<file path="src/rtl/alu_pkg.sv">
// alu_pkg: shared definitions for the shared-ALU scheduler.
//   OP_*    : 2-bit ALU opcodes as seen on req*_op / alu_op
//   state_t : scheduler FSM state encoding
package alu_pkg;

  localparam logic [1:0] OP_AND = 2'b00;
  localparam logic [1:0] OP_OR  = 2'b01;
  localparam logic [1:0] OP_ADD = 2'b10;
  localparam logic [1:0] OP_SUB = 2'b11;

  typedef enum logic [1:0] {
    ST_IDLE = 2'd0,
    ST_EXEC = 2'd1,
    ST_RESP = 2'd2
  } state_t;

endpackage

</file>
<file path="src/rtl/rr_arb2.sv">
// rr_arb2: two-way round-robin grant.
//   valid[1:0]  in  requesters with a pending operation
//   last_grant  in  requester granted most recently
//   grant[1:0]  out one-hot grant (all zero when nothing is valid)
module rr_arb2 (
  input  logic [1:0] valid,
  input  logic       last_grant,
  output logic [1:0] grant
);

  always_comb begin
    grant = 2'b00;
    if (valid == 2'b11) begin
      // contention: hand the ALU to whoever did not get it last time
      grant = last_grant ? 2'b01 : 2'b10;
    end else begin
      grant = valid;
    end
  end

endmodule

</file>
<file path="src/rtl/alu_share_sched.sv">
// alu_share_sched: time-shares one combinational ALU between two requesters.
//   clk, rst                 clock, synchronous active-high reset
//   req{0,1}_valid/ready     request handshake, op/a/b held by requester until ready
//   alu_op/a/b               registered drive to the external ALU
//   alu_y/cout/ovf           ALU outputs, sampled ALU_LAT cycles after accept
//   rsp_valid/ready          response handshake, rsp_id/y/cout/ovf held while valid
//   sticky_ovf, clr_sticky   overflow history bit and its clear
//
// state   | meaning
// --------+------------------------------------------------------------
// ST_IDLE | no transaction; arbiter may accept one request
// ST_EXEC | ALU driven, cnt counts down to the sampling cycle
// ST_RESP | result captured, waiting for rsp_ready
module alu_share_sched
  import alu_pkg::*;
#(
  parameter int WIDTH   = 4,
  parameter int ALU_LAT = 1
) (
  input  logic             clk,
  input  logic             rst,
  input  logic             req0_valid,
  output logic             req0_ready,
  input  logic [1:0]       req0_op,
  input  logic [WIDTH-1:0] req0_a,
  input  logic [WIDTH-1:0] req0_b,
  input  logic             req1_valid,
  output logic             req1_ready,
  input  logic [1:0]       req1_op,
  input  logic [WIDTH-1:0] req1_a,
  input  logic [WIDTH-1:0] req1_b,
  output logic [1:0]       alu_op,
  output logic [WIDTH-1:0] alu_a,
  output logic [WIDTH-1:0] alu_b,
  input  logic [WIDTH-1:0] alu_y,
  input  logic             alu_cout,
  input  logic             alu_ovf,
  output logic             rsp_valid,
  input  logic             rsp_ready,
  output logic             rsp_id,
  output logic [WIDTH-1:0] rsp_y,
  output logic             rsp_cout,
  output logic             rsp_ovf,
  output logic             sticky_ovf,
  input  logic             clr_sticky
);

  localparam int CNT_W = (ALU_LAT > 1) ? $clog2(ALU_LAT) : 1;

  state_t           state;
  logic             last_grant;
  logic             cur_id;
  logic [CNT_W-1:0] cnt;
  logic [1:0]       grant;
  logic             accept;

  rr_arb2 u_arb (
    .valid      ({req1_valid, req0_valid}),
    .last_grant (last_grant),
    .grant      (grant)
  );

  // ready is suppressed while rst is high so nothing looks accepted on the reset edge
  assign accept     = (state == ST_IDLE) && !rst && (grant != 2'b00);
  assign req0_ready = accept && grant[0];
  assign req1_ready = accept && grant[1];

  always_ff @(posedge clk) begin
    if (rst) begin
      state      <= ST_IDLE;
      last_grant <= 1'b1;
      cur_id     <= 1'b0;
      cnt        <= '0;
      alu_op     <= 2'b00;
      alu_a      <= '0;
      alu_b      <= '0;
      rsp_valid  <= 1'b0;
      rsp_id     <= 1'b0;
      rsp_y      <= '0;
      rsp_cout   <= 1'b0;
      rsp_ovf    <= 1'b0;
      sticky_ovf <= 1'b0;
    end else begin
      // a capture later in this block overrides the clear (set wins)
      if (clr_sticky) sticky_ovf <= 1'b0;

      case (state)
        ST_IDLE: begin
          if (accept) begin
            alu_op     <= grant[1] ? req1_op : req0_op;
            alu_a      <= grant[1] ? req1_a  : req0_a;
            alu_b      <= grant[1] ? req1_b  : req0_b;
            cur_id     <= grant[1];
            last_grant <= grant[1];
            cnt        <= CNT_W'(ALU_LAT - 1);
            state      <= ST_EXEC;
          end
        end
        ST_EXEC: begin
          if (cnt != '0) begin
            cnt <= cnt - 1'b1;
          end else begin
            rsp_valid <= 1'b1;
            rsp_id    <= cur_id;
            rsp_y     <= alu_y;
            rsp_cout  <= alu_cout;
            rsp_ovf   <= alu_ovf;
            if (alu_ovf) sticky_ovf <= 1'b1;
            state     <= ST_RESP;
          end
        end
        ST_RESP: begin
          if (rsp_ready) begin
            rsp_valid <= 1'b0;
            state     <= ST_IDLE;
          end
        end
        default: state <= ST_IDLE;
      endcase
    end
  end

endmodule

</file>
<file path="config.mk">
export PLATFORM = asap7
export DESIGN_NAME = alu_share_sched
export DESIGN_NICKNAME = d
export VERILOG_FILES = /design/src/rtl/alu_pkg.sv /design/src/rtl/rr_arb2.sv /design/src/rtl/alu_share_sched.sv
export SDC_FILE = /design/constraint.sdc
export NUM_CORES = 1
export LEC_CHECK = 0
export BUFFER_PORTS_ARGS = -buffer_cell BUFx4_ASAP7_75t_R
export CAP_MARGIN = 20
export CORE_MARGIN = 1.2
export CORE_UTILIZATION = 25
export CORNER = BC
export DETAILED_ROUTE_END_ITERATION = 12
export PLACE_DENSITY_LB_ADDON = 0.2
export SLEW_MARGIN = 20
export SYNTH_ARGS = -nofsm -noshare
export SYNTH_HDL_FRONTEND = slang
export SYNTH_SLANG_ARGS = --single-unit
</file>
<file path="constraint.sdc">
# times in ps, capacitances in fF
create_clock -name clk -period 330 [get_ports clk]
set_clock_uncertainty 10 [all_clocks]
set_input_delay 99 -clock clk [delete_from_list [all_inputs] [get_ports clk]]
set_output_delay 99 -clock clk [all_outputs]
set_load 1 [all_outputs]
</file>
# == Yosys cells after proc, flatten, opt, wreduce, memory -nomap -nowiden ==
# Index checks and enable logic that the tools add are counted.
# classes
n_shift,0
n_lt_le_gt_ge,0
reduce_logical,14
add_sub_neg,1
mul,0
div_mod_pow,0
bitwise,1
n_eq_ne,6
n_mux,19
# ops
cell,n
$mux W2,6
$mux W1,8
$mux W4,2
$ne A2 B2 Y1 const B,3
$pmux W2 S3,1
$reduce_and A2 Y1,3
$reduce_and A3 Y1,2
$reduce_bool A2 Y1,3
$eq A2 B2 Y1 const B,2
$logic_and A1 B1 Y1,4
$pmux W1 S2,2
$eq A2 B1 Y1 const B,1
$logic_not A2 Y1,1
$logic_not A1 Y1,1
$not A1 Y1,1
$sub A1 B1 Y1 const B,1
# totals
elab_cells,54
ram_bits,0
memories,0
ff_bits,24
mem_bits_ro,0
latchBits,0
output_inout_bits,21
input_bits,32

# == Logic depth before layout (Yosys ltp) ==
# Gate-level depths: netlist of the first run.
# logic_depth
depth_word,6
mapped_depth,7
ltp_nobuf,4

# == Hierarchy ==
# Synthesis of the first run repeated with hierarchy kept, for this count alone.
# hier_totals
cells_unflattened,131
hier_area_um2,16.184
# by_module_without_submodules
mod,area_each_um2,seq_area_each_um2,cells_each,instances
alu_share_sched,15.907,6.707,128,1
rr_arb2,0.277,0.000,3,1

# == Worst setup path before layout of the first run ==
# OpenSTA, ideal clock, no wires.
# synth_timing
kind,input port to output port
startpoint,input rst
endpoint,output req0_ready
path_slack_ps,62.0
arrival_ps,159.0
n_path_buf,2
path_stages,4
t_required_ps,221.0
path_cell_list,BUFx6f INVx2 BUFx2 AND4x1
# synth_via
elab_chain_len,4
# synth_lines
element,line,rtl
"start, declared",alu_share_sched.sv:21,"input logic rst,"
$logic_not A1 Y1,alu_share_sched.sv:64,assign accept = (state == ST_IDLE) && !rst && (grant != 2'b00);
$logic_and A1 B1 Y1 (2 in a row),alu_share_sched.sv:64,
$logic_and A1 B1 Y1,alu_share_sched.sv:65,assign req0_ready = accept && grant[0];
"end, declared",alu_share_sched.sv:23,"output logic req0_ready,"
# Every way passes these cells.

# == Final worst setup path of the first run ==
# layout_timing
startpoint,input req0_valid
endpoint,output req1_ready
# layout_via
elab_chain_len,5
# layout_lines
element,line,rtl
"start, declared",alu_share_sched.sv:22,"input logic req0_valid,"
$eq A2 B2 Y1,rr_arb2.sv:13,if (valid == 2'b11) begin
$mux W2 *,rr_arb2.sv:13,
$reduce_bool A2 Y1,alu_share_sched.sv:64,
$logic_and A1 B1 Y1,alu_share_sched.sv:64,
$logic_and A1 B1 Y1 *,alu_share_sched.sv:66,assign req1_ready = accept && grant[1];
"end, declared",alu_share_sched.sv:28,"output logic req1_ready,"
# Mark *: on every way between the ends. The rest lies on a longest branch, timed or not.

==> results.txt, run 1 <==
Post-route DRC -> 0
Syn Nets -> 167
Seq/Total Area, Yosys -> 38.9%
First-pass GRT wire length -> 613 um
Final Setup Violations -> 0
Setup_tns -> 0 ps
Max VDD drop -> 0.00268 V
Max Buffers Root-to-Sink -> 2
Hold WC Path Type -> register to register
Critical-path cell list -> BUFx4 -> INVx1 -> OAI21x1 -> OR3x1 -> INVx1 -> BUFx4
Highest Clock Rate -> 3450 MHz
H-tree Lvls -> 1
Slew of the pin with the lowest slew margin -> 80.7 ps
Final worst-path cycle share -> 88.0%
Cell Pwr Density -> 12600 nW/um^2
Most common cell after layout, fill and taps aside -> BUFx4
Critical Path Slowest Stage Cell -> OR3x1
Rows -> 30
WS Path Type -> input pin to output pin
Max-slew violation count -> 0
# diodes -> 0
Post-cts sizing count -> 0
Initial Util -> 25.8%
Crit path required time -> 221 ps
Synth area leaders -> DFFHQNx1 39%, OA211x2 12%, AO21x1 11%, NOR3x1 9.3%, INVx1 6.8%
Reg clk slew, reported paths -> 32 ps
Via-to-Cell Ratio -> 5.52
GPL Wtd Cong -> 0.515
Die extent in x -> 10.7 um
Net count, final -> 216
Post-detail-place hpwl -> 318 um
CTS Sinks -> 23
Commonest non-fill, non-tap cells in the layout -> 52 x BUFx4, 27 x INVx1, 23 x DFFHQNx1
RSZ-0062 raised after global routing -> no
WL final -> 400 um
Worst path max stage delay -> 22 ps
Routed Antenna Nets -> 0
CP max FO -> 3
Total number of vias -> 1342
# Post-CTS Setup Buffers -> 0
Initial drt markers -> 45
CORE AREA -> 66.9 sq um
Max cap viols -> 0
Vias in the first global route -> 1338
Buffers on Ports -> 52
WL per Instance -> 1.65 um
Fin. Hold Viols -> 0
Status -> finished, final reports clean
Mapped Cells -> 135
Overall Power -> 303 uW
Library cells used by synthesis -> 22
Post-synth top area share -> 38.9%
Post-Syn Area -> 17.3 sq um
Die height -> 10.7 um
Crit path time final -> 290 ps
Clock latency at the later pin of the worst-skew pair -> 37 ps
CTS Buf Count -> 3
Setup crit end kind -> output pin
CTS tree -> done
Synth-to-Final Area Change -> 39.1%
Post-synth top area cell -> DFFHQNx1
Leak -> 14.1 nW
Die area -> 115 sq um
CP delay by family, top -> buffers and inverters
Initial DRT Pass Iterations -> 2
Synth warnings -> 1
Fin cells -> 243
Fill cells -> 362
Total grt overflow -> 0
Largest net degree at the start of global routing -> 23
Worst EP arrival -> 181 ps
Root buffer cell -> BUFx2
Startpoint types -> input pin
CTS hold repair buffers -> 0
DP Cell Count -> 239
Flops & latches, synth -> 23
Share of cells above drive strength 1 -> 48.6%
Top Ports -> 53
Buf/Inv on CP -> 4
Max-slew headroom -> 74.8%
GRT Resource Usage Total -> 4.29%
Syn Area/Cell -> 0.128 sq um
[worst register-to-register path, stage by stage, from the launching register on]
cell and delay, ps:
DFFHQNx1 70, AND2x4 28, OA211x2 56, OAI22x1 25, AND2x4 17
[synthesized netlist by cell type]
cell type / n
DFFHQNx1: 23
OR3x1: 3
BUFx6f: 2
AO221x1: 1
OAI21x1: 1
NOR3x1: 10
INVx2: 1
AND4x1: 1
AO21x2: 8
AO32x1: 1
AO21x1: 22
BUFx12f: 1
BUFx2: 6
AOI21x1: 1
AND2x2: 1
INVx1: 27
NAND2x1: 3
BUFx4f: 1
BUFx5: 1
AND2x4: 2
OAI22x1: 1
OA211x2: 18
[per-stage QoR]
step / utilization [%] / area (sq um) / setup WS [ps] / hold WS, ps
2_1_floorplan: - / 17.3 / 62.0 / 36.9
3_3_place_gp: 34.9 / 23.4 / 41.2 / 38.1
3_5_place_dp: 34.9 / 23.4 / 40.2 / 38.1
4_1_cts: 35.9 / 24.0 / 39.9 / 39.6
5_1_grt: 35.9 / 24.0 / 31.2 / 41.8
6_report: 35.9 / 24.0 / 39.8 / 38.9
[final timing paths]
path / from / to / slack (ps) / cells past startpoint
setup / recovery: req0_valid / req1_ready / 40 / 6
hold / removal: cur_id / cur_id / 39 / 2
setup reg to reg: state[1] / cur_id / 120 / 4
hold reg to reg: cur_id / cur_id / 39 / 2
[routing by layer]
| metal | wire length, um | vias up | track usage (%) | share of wire, % |
|---|---|---|---|---|
| M4 | 33 | 36 | 1.43 | 8.3 |
| M2 | 155 | 672 | 9.06 | 39 |
| M6 | 0 | 0 | 0 | 0 |
| M3 | 176 | 82 | 7.89 | 44 |
| M5 | 34 | 0 | 2.68 | 8.5 |
| M7 | 0 | - | 0 | 0 |
| M1 | - | 552 | - | - |
[state kept, by name (all words and copies together), names as in the netlist]
| register | count |
|---|---|
| state | 2 |
| rsp_ovf | 1 |
| rsp_y | 4 |
| cur_id | 1 |
| sticky_ovf | 1 |
| alu_a | 4 |
| alu_b | 4 |
| rsp_valid | 1 |
| rsp_id | 1 |
| alu_op | 2 |
| last_grant | 1 |
| rsp_cout | 1 |
[area by class of cell]
cell class | count | area (sq um) | share of cell area, %
Multi-Input combinational cell | 73 | 8.09 | 33.7
Sequential cell | 23 | 6.71 | 27.9
Timing Repair Buffer | 55 | 5.57 | 23.2
Tap cell | 60 | 1.75 | 7.29
Inverter | 28 | 1.24 | 5.16
Clock buffer | 4 | 0.656 | 2.73
[cell families after synthesis]
family	share of synthesized area, %
AO/OA/AOI/OAI	31.8
buffers and inverters	14.3
flip-flops	38.9
AND/OR/NAND/NOR	15.1
[report_power, final]
group	internal [mW]	switching [mW]
clock	0.0528	0.0359
sequential	0.121	0.0100
combinational	0.0519	0.0318
total	0.226	0.0778
(Power assumes the default switching activity.)
==> inputs of run 2 (changes only) <==
BUFFER_PORTS_ARGS = default   (was -buffer_cell BUFx4_ASAP7_75t_R)
DONT_BUFFER_PORTS = 1   (was default)
==> results.txt, run 2 (synthesis results as in run 1) <==
Net count, final -> 162
Initial drt markers -> 37
Total number of vias -> 1147
Setup crit end kind -> output pin
Slew of the pin with the lowest slew margin -> 82.3 ps
GRT busiest layer -> M2
Largest net degree at the start of global routing -> 23
Hold Startpoint -> cur_id
Reg clk slew, reported paths -> 33 ps
GPL Wtd Cong -> 0.509
Via-to-Cell Ratio -> 6.07
M3 wire length -> 160 um
# diodes -> 0
Buffers on Ports -> 0
CP max FO -> 12
M2 wire length -> 137 um
Largest registers -> alu_a: 4 flops, alu_b: 4 flops, rsp_y: 4 flops
Post-cts sizing count -> 0
WL per Instance -> 2.03 um
First-pass GRT wire length -> 571 um
Die area -> 115 sq um
CTS hold repair buffers -> 0
Post-route DRC -> 0
Max Buffers Root-to-Sink -> 2
Pint -> 200 uW
M4 Routed Length -> 48 um
CTS Sinks -> 23
Fin. Hold Viols -> 0
Finished Cell Area -> 18.5 sq um
WS Path Type -> input pin to output pin
GR Util M3 -> 7.20%
CORE AREA -> 66.9 sq um
Most common cell after layout, fill and taps aside -> INVx1
Die height -> 10.7 um
Routed Antenna Nets -> 0
Status -> finished, final reports clean
Max VDD drop -> 0.00292 V
Final worst-path cycle share -> 83.7%
Post-detail-place hpwl -> 302 um
Startpoint types -> input pin
Die extent in x -> 10.7 um
CP Launch Point -> req0_valid
Switching part of the total -> 26.1%
Initial DRT Pass Iterations -> 2
R2r startpoint -> state[1]
Leak -> 9.83 nW
Setup_tns -> 0 ps
Share of total power in combinational logic -> 18.6%
Total grt overflow -> 0
Seq pwr share -> 48.5%
CTS Buf Count -> 3
# Post-CTS Setup Buffers -> 0
Grt M4 use -> 2.37%
Rows -> 30
Crit path time final -> 276 ps
Synth-to-Final Area Change -> 7.35%
GRT Resource Usage Total -> 4.01%
Hold WC Path Type -> register to register
Share of cells above drive strength 1 -> 27.1%
Clock share of power -> 32.9%
Cell Pwr Density -> 14600 nW/um^2
Commonest non-fill, non-tap cells in the layout -> 27 x INVx1, 23 x DFFHQNx1, 22 x AO21x1
RSZ-0062 raised after global routing -> no
Clock latency at the later pin of the worst-skew pair -> 37 ps
H-tree Lvls -> 1
Final Util -> 27.7%
Area of placed instances -> 17.9 sq um
Worst EP arrival -> 167 ps
Max cap viols -> 0
WL final -> 383 um
Vias in the first global route -> 1107
Initial Util -> 25.8%
Psw -> 70.4 uW
Crit path required time -> 221 ps
CTS tree -> done
Top Ports -> 53
Final Setup Violations -> 0
Max-slew headroom -> 74.3%
GR Util M2 -> 7.78%
Root buffer cell -> BUFx2
Highest Clock Rate -> 3620 MHz
Max-slew violation count -> 0
[run 2: cell count changes in the layout (fill, tap and decap cells not counted)]
cell / delta
BUFx3: -2
BUFx4: -52
[run 2: layout make-up]
cell class	instances	area, sq um
Clock buffer	4	0.656
Sequential cell	23	6.71
Timing Repair Buffer	1	0.0875
Fill cell	308	48.4
Multi-Input combinational cell	73	8.09
Inverter	28	1.24
Tap cell	60	1.75
[run 2: path summary, 6_finish.rpt]
| path | endpoint | slack (ps) | cells past startpoint |
|---|---|---|---|
| max | req1_ready | 54 | 4 |
| min | cur_id | 40 | 2 |
| max reg2reg | cur_id | 117 | 4 |
| min reg2reg | cur_id | 40 | 2 |
[run 2: worst max-delay path, cell delays in order]
cell and delay [ps]:
INVx1 24, OAI21x1 13, OR3x1 22, INVx1 8
[run 2: power by group through the flow]
stage	logic [mW]	clock network, mW	registers (mW)
after floorplan	0.0570	0	0.132
after global placement	0.0503	0	0.135
after detailed placement	0.0510	0	0.135
after CTS	0.0512	0.0899	0.131
after global routing	0.0534	0.0939	0.132
final	0.0504	0.0889	0.131
[run 2: routing by layer]
metal | vias to the layer above | part of all wire [%]
M7 | - | 0
M6 | 0 | 0
M5 | 0 | 9.4
M4 | 37 | 13
M3 | 82 | 42
M2 | 584 | 36
M1 | 444 | -
[run 2: metrics by stage]
stage / power, mW / instances / worst slack [ps] / hold slack, ps
floorplan: 0.189 / 135 / 62.0 / 36.9
global placement: 0.185 / 185 / 53.9 / 38.2
detailed placement: 0.186 / 185 / 53.2 / 38.6
CTS: 0.272 / 189 / 53.1 / 40.2
global route: 0.279 / 189 / 45.4 / 40.0
finish: 0.270 / 189 / 53.9 / 39.7
==> inputs of run 3 (changes only) <==
clock period = 250 ps   (was 330 ps; I/O delays follow)
==> results.txt, run 3 (synthesis results as in run 1) <==
WL final -> 377 um
Max Buffers Root-to-Sink -> 2
Via-to-Cell Ratio -> 6.04
Root buffer cell -> BUFx2
CP max FO -> 14
Startpoint types -> register
Post-detail-place hpwl -> 292 um
Initial DRT Pass Iterations -> 2
Die extent in x -> 10.7 um
Crit path required time -> 165 ps
Commonest non-fill, non-tap cells in the layout -> 27 x INVx1, 23 x DFFHQNx1, 22 x AO21x1
WL per Instance -> 1.97 um
CTS Buf Count -> 3
Post-route DRC -> 0
Max cap viols -> 0
Crit path time final -> 240 ps
M3 wire length -> 146 um
Buffers on Ports -> 0
WS Path Type -> register to output pin
Critical Path Slowest Stage Cell -> DFFHQNx1
Clock latency at the later pin of the worst-skew pair -> 36 ps
CORE AREA -> 66.9 sq um
Largest registers -> alu_a: 4 flops, alu_b: 4 flops, rsp_y: 4 flops
Final Util -> 28.0%
Max-slew headroom -> 74.9%
GR Util M2 -> 8.04%
GRT busiest layer -> M2
Max-slew violation count -> 0
Highest Clock Rate -> 4160 MHz
Largest net degree at the start of global routing -> 23
Reg clk slew, reported paths -> 32 ps
Final worst-path cycle share -> 96.1%
Die height -> 10.7 um
Overall Power -> 356 uW
Worst EP arrival -> 155 ps
Share of cells above drive strength 1 -> 28.2%
CTS tree -> done
Leak -> 10.0 nW
Grt M4 use -> 2.26%
Top Ports -> 53
Initial drt markers -> 37
Setup crit end kind -> output pin
Cell Pwr Density -> 19100 nW/um^2
GR Util M3 -> 6.57%
Total grt overflow -> 0
Most common cell after layout, fill and taps aside -> INVx1
Die area -> 115 sq um
Critical-path cell list -> NAND2x1 -> AND4x1
Post-cts sizing count -> 0
H-tree Lvls -> 1
First-pass GRT wire length -> 564 um
Slew of the pin with the lowest slew margin -> 80.2 ps
CP delay by family, top -> flip-flops
Dpl ws -> 35.6 ps
Fin. Hold Viols -> 0
Buf/Inv on CP -> 0
M2 wire length -> 133 um
RSZ-0062 raised after global routing -> no
GRT Resource Usage Total -> 4.00%
# diodes -> 0
Routed Antenna Nets -> 0
Rows -> 30
Status -> finished, final reports clean
Net count, final -> 164
CTS hold repair buffers -> 0
Setup_tns -> 0 ps
# Post-CTS Setup Buffers -> 0
Max VDD drop -> 0.00279 V
M4 Routed Length -> 53 um
Hold WC Path Type -> input pin to register
CTS Sinks -> 23
Vias in the first global route -> 1169
Total number of vias -> 1154
Min Hold Slack -> 20.4 ps
Synth-to-Final Area Change -> 8.36%
Worst path max stage delay -> 70 ps
Final Setup Violations -> 0
Initial Util -> 25.8%
Setup slack after layout -> 9.87 ps
GPL Wtd Cong -> 0.504
run 3: cell count changes in the layout (fill, tap and decap cells not counted), sizes merged:
cell	before	now
BUF	5	7
run 3: final cells by class:
class / count / area (sq um)
multi-input cells: 73 / 8.09
repair buffers: 3 / 0.262
fillers: 320 / 48.2
flip-flops and latches: 23 / 6.71
inverters: 28 / 1.24
well taps: 60 / 1.75
clock buffers: 4 / 0.656
run 3: where the power goes:
part	internal (mW)	switching (mW)	leakage [nW]	total (mW)
logic	0.0352	0.0336	5.73	0.0688
registers	0.160	0.0122	3.70	0.172
clock network	0.0697	0.0460	0.587	0.116
total	0.265	0.0918	10.0	0.356
run 3: stage by stage:
stage	instances	instance area, sq um
after global placement	187	18.1
after detailed placement	187	18.1
after global routing	191	18.7
after CTS	191	18.7
final	191	18.7
after floorplan	135	17.3
run 3: worst reg2reg max path, stage by stage, from the launching register on:
cell	delay (ps)
DFFHQNx1	51
AND2x4	18
OA211x2	49
NOR3x1	31
AO21x2	21
run 3: layer usage:
layer	share of wire [%]	up-vias
M7	0	-
M1	-	448
M3	39	81
M6	0	0
M4	14	35
M5	12	0
M2	35	590
run 3: path summary, 6_finish.rpt:
path / start / to / slack (ps) / cells past startpoint
worst min-delay path: rst / state[1] / 20 / 1
worst max-delay path: last_grant / req0_ready / 10 / 2
worst max register to register: state[0] / alu_b[2] / 70 / 4
worst min register to register: cur_id / cur_id / 39 / 2
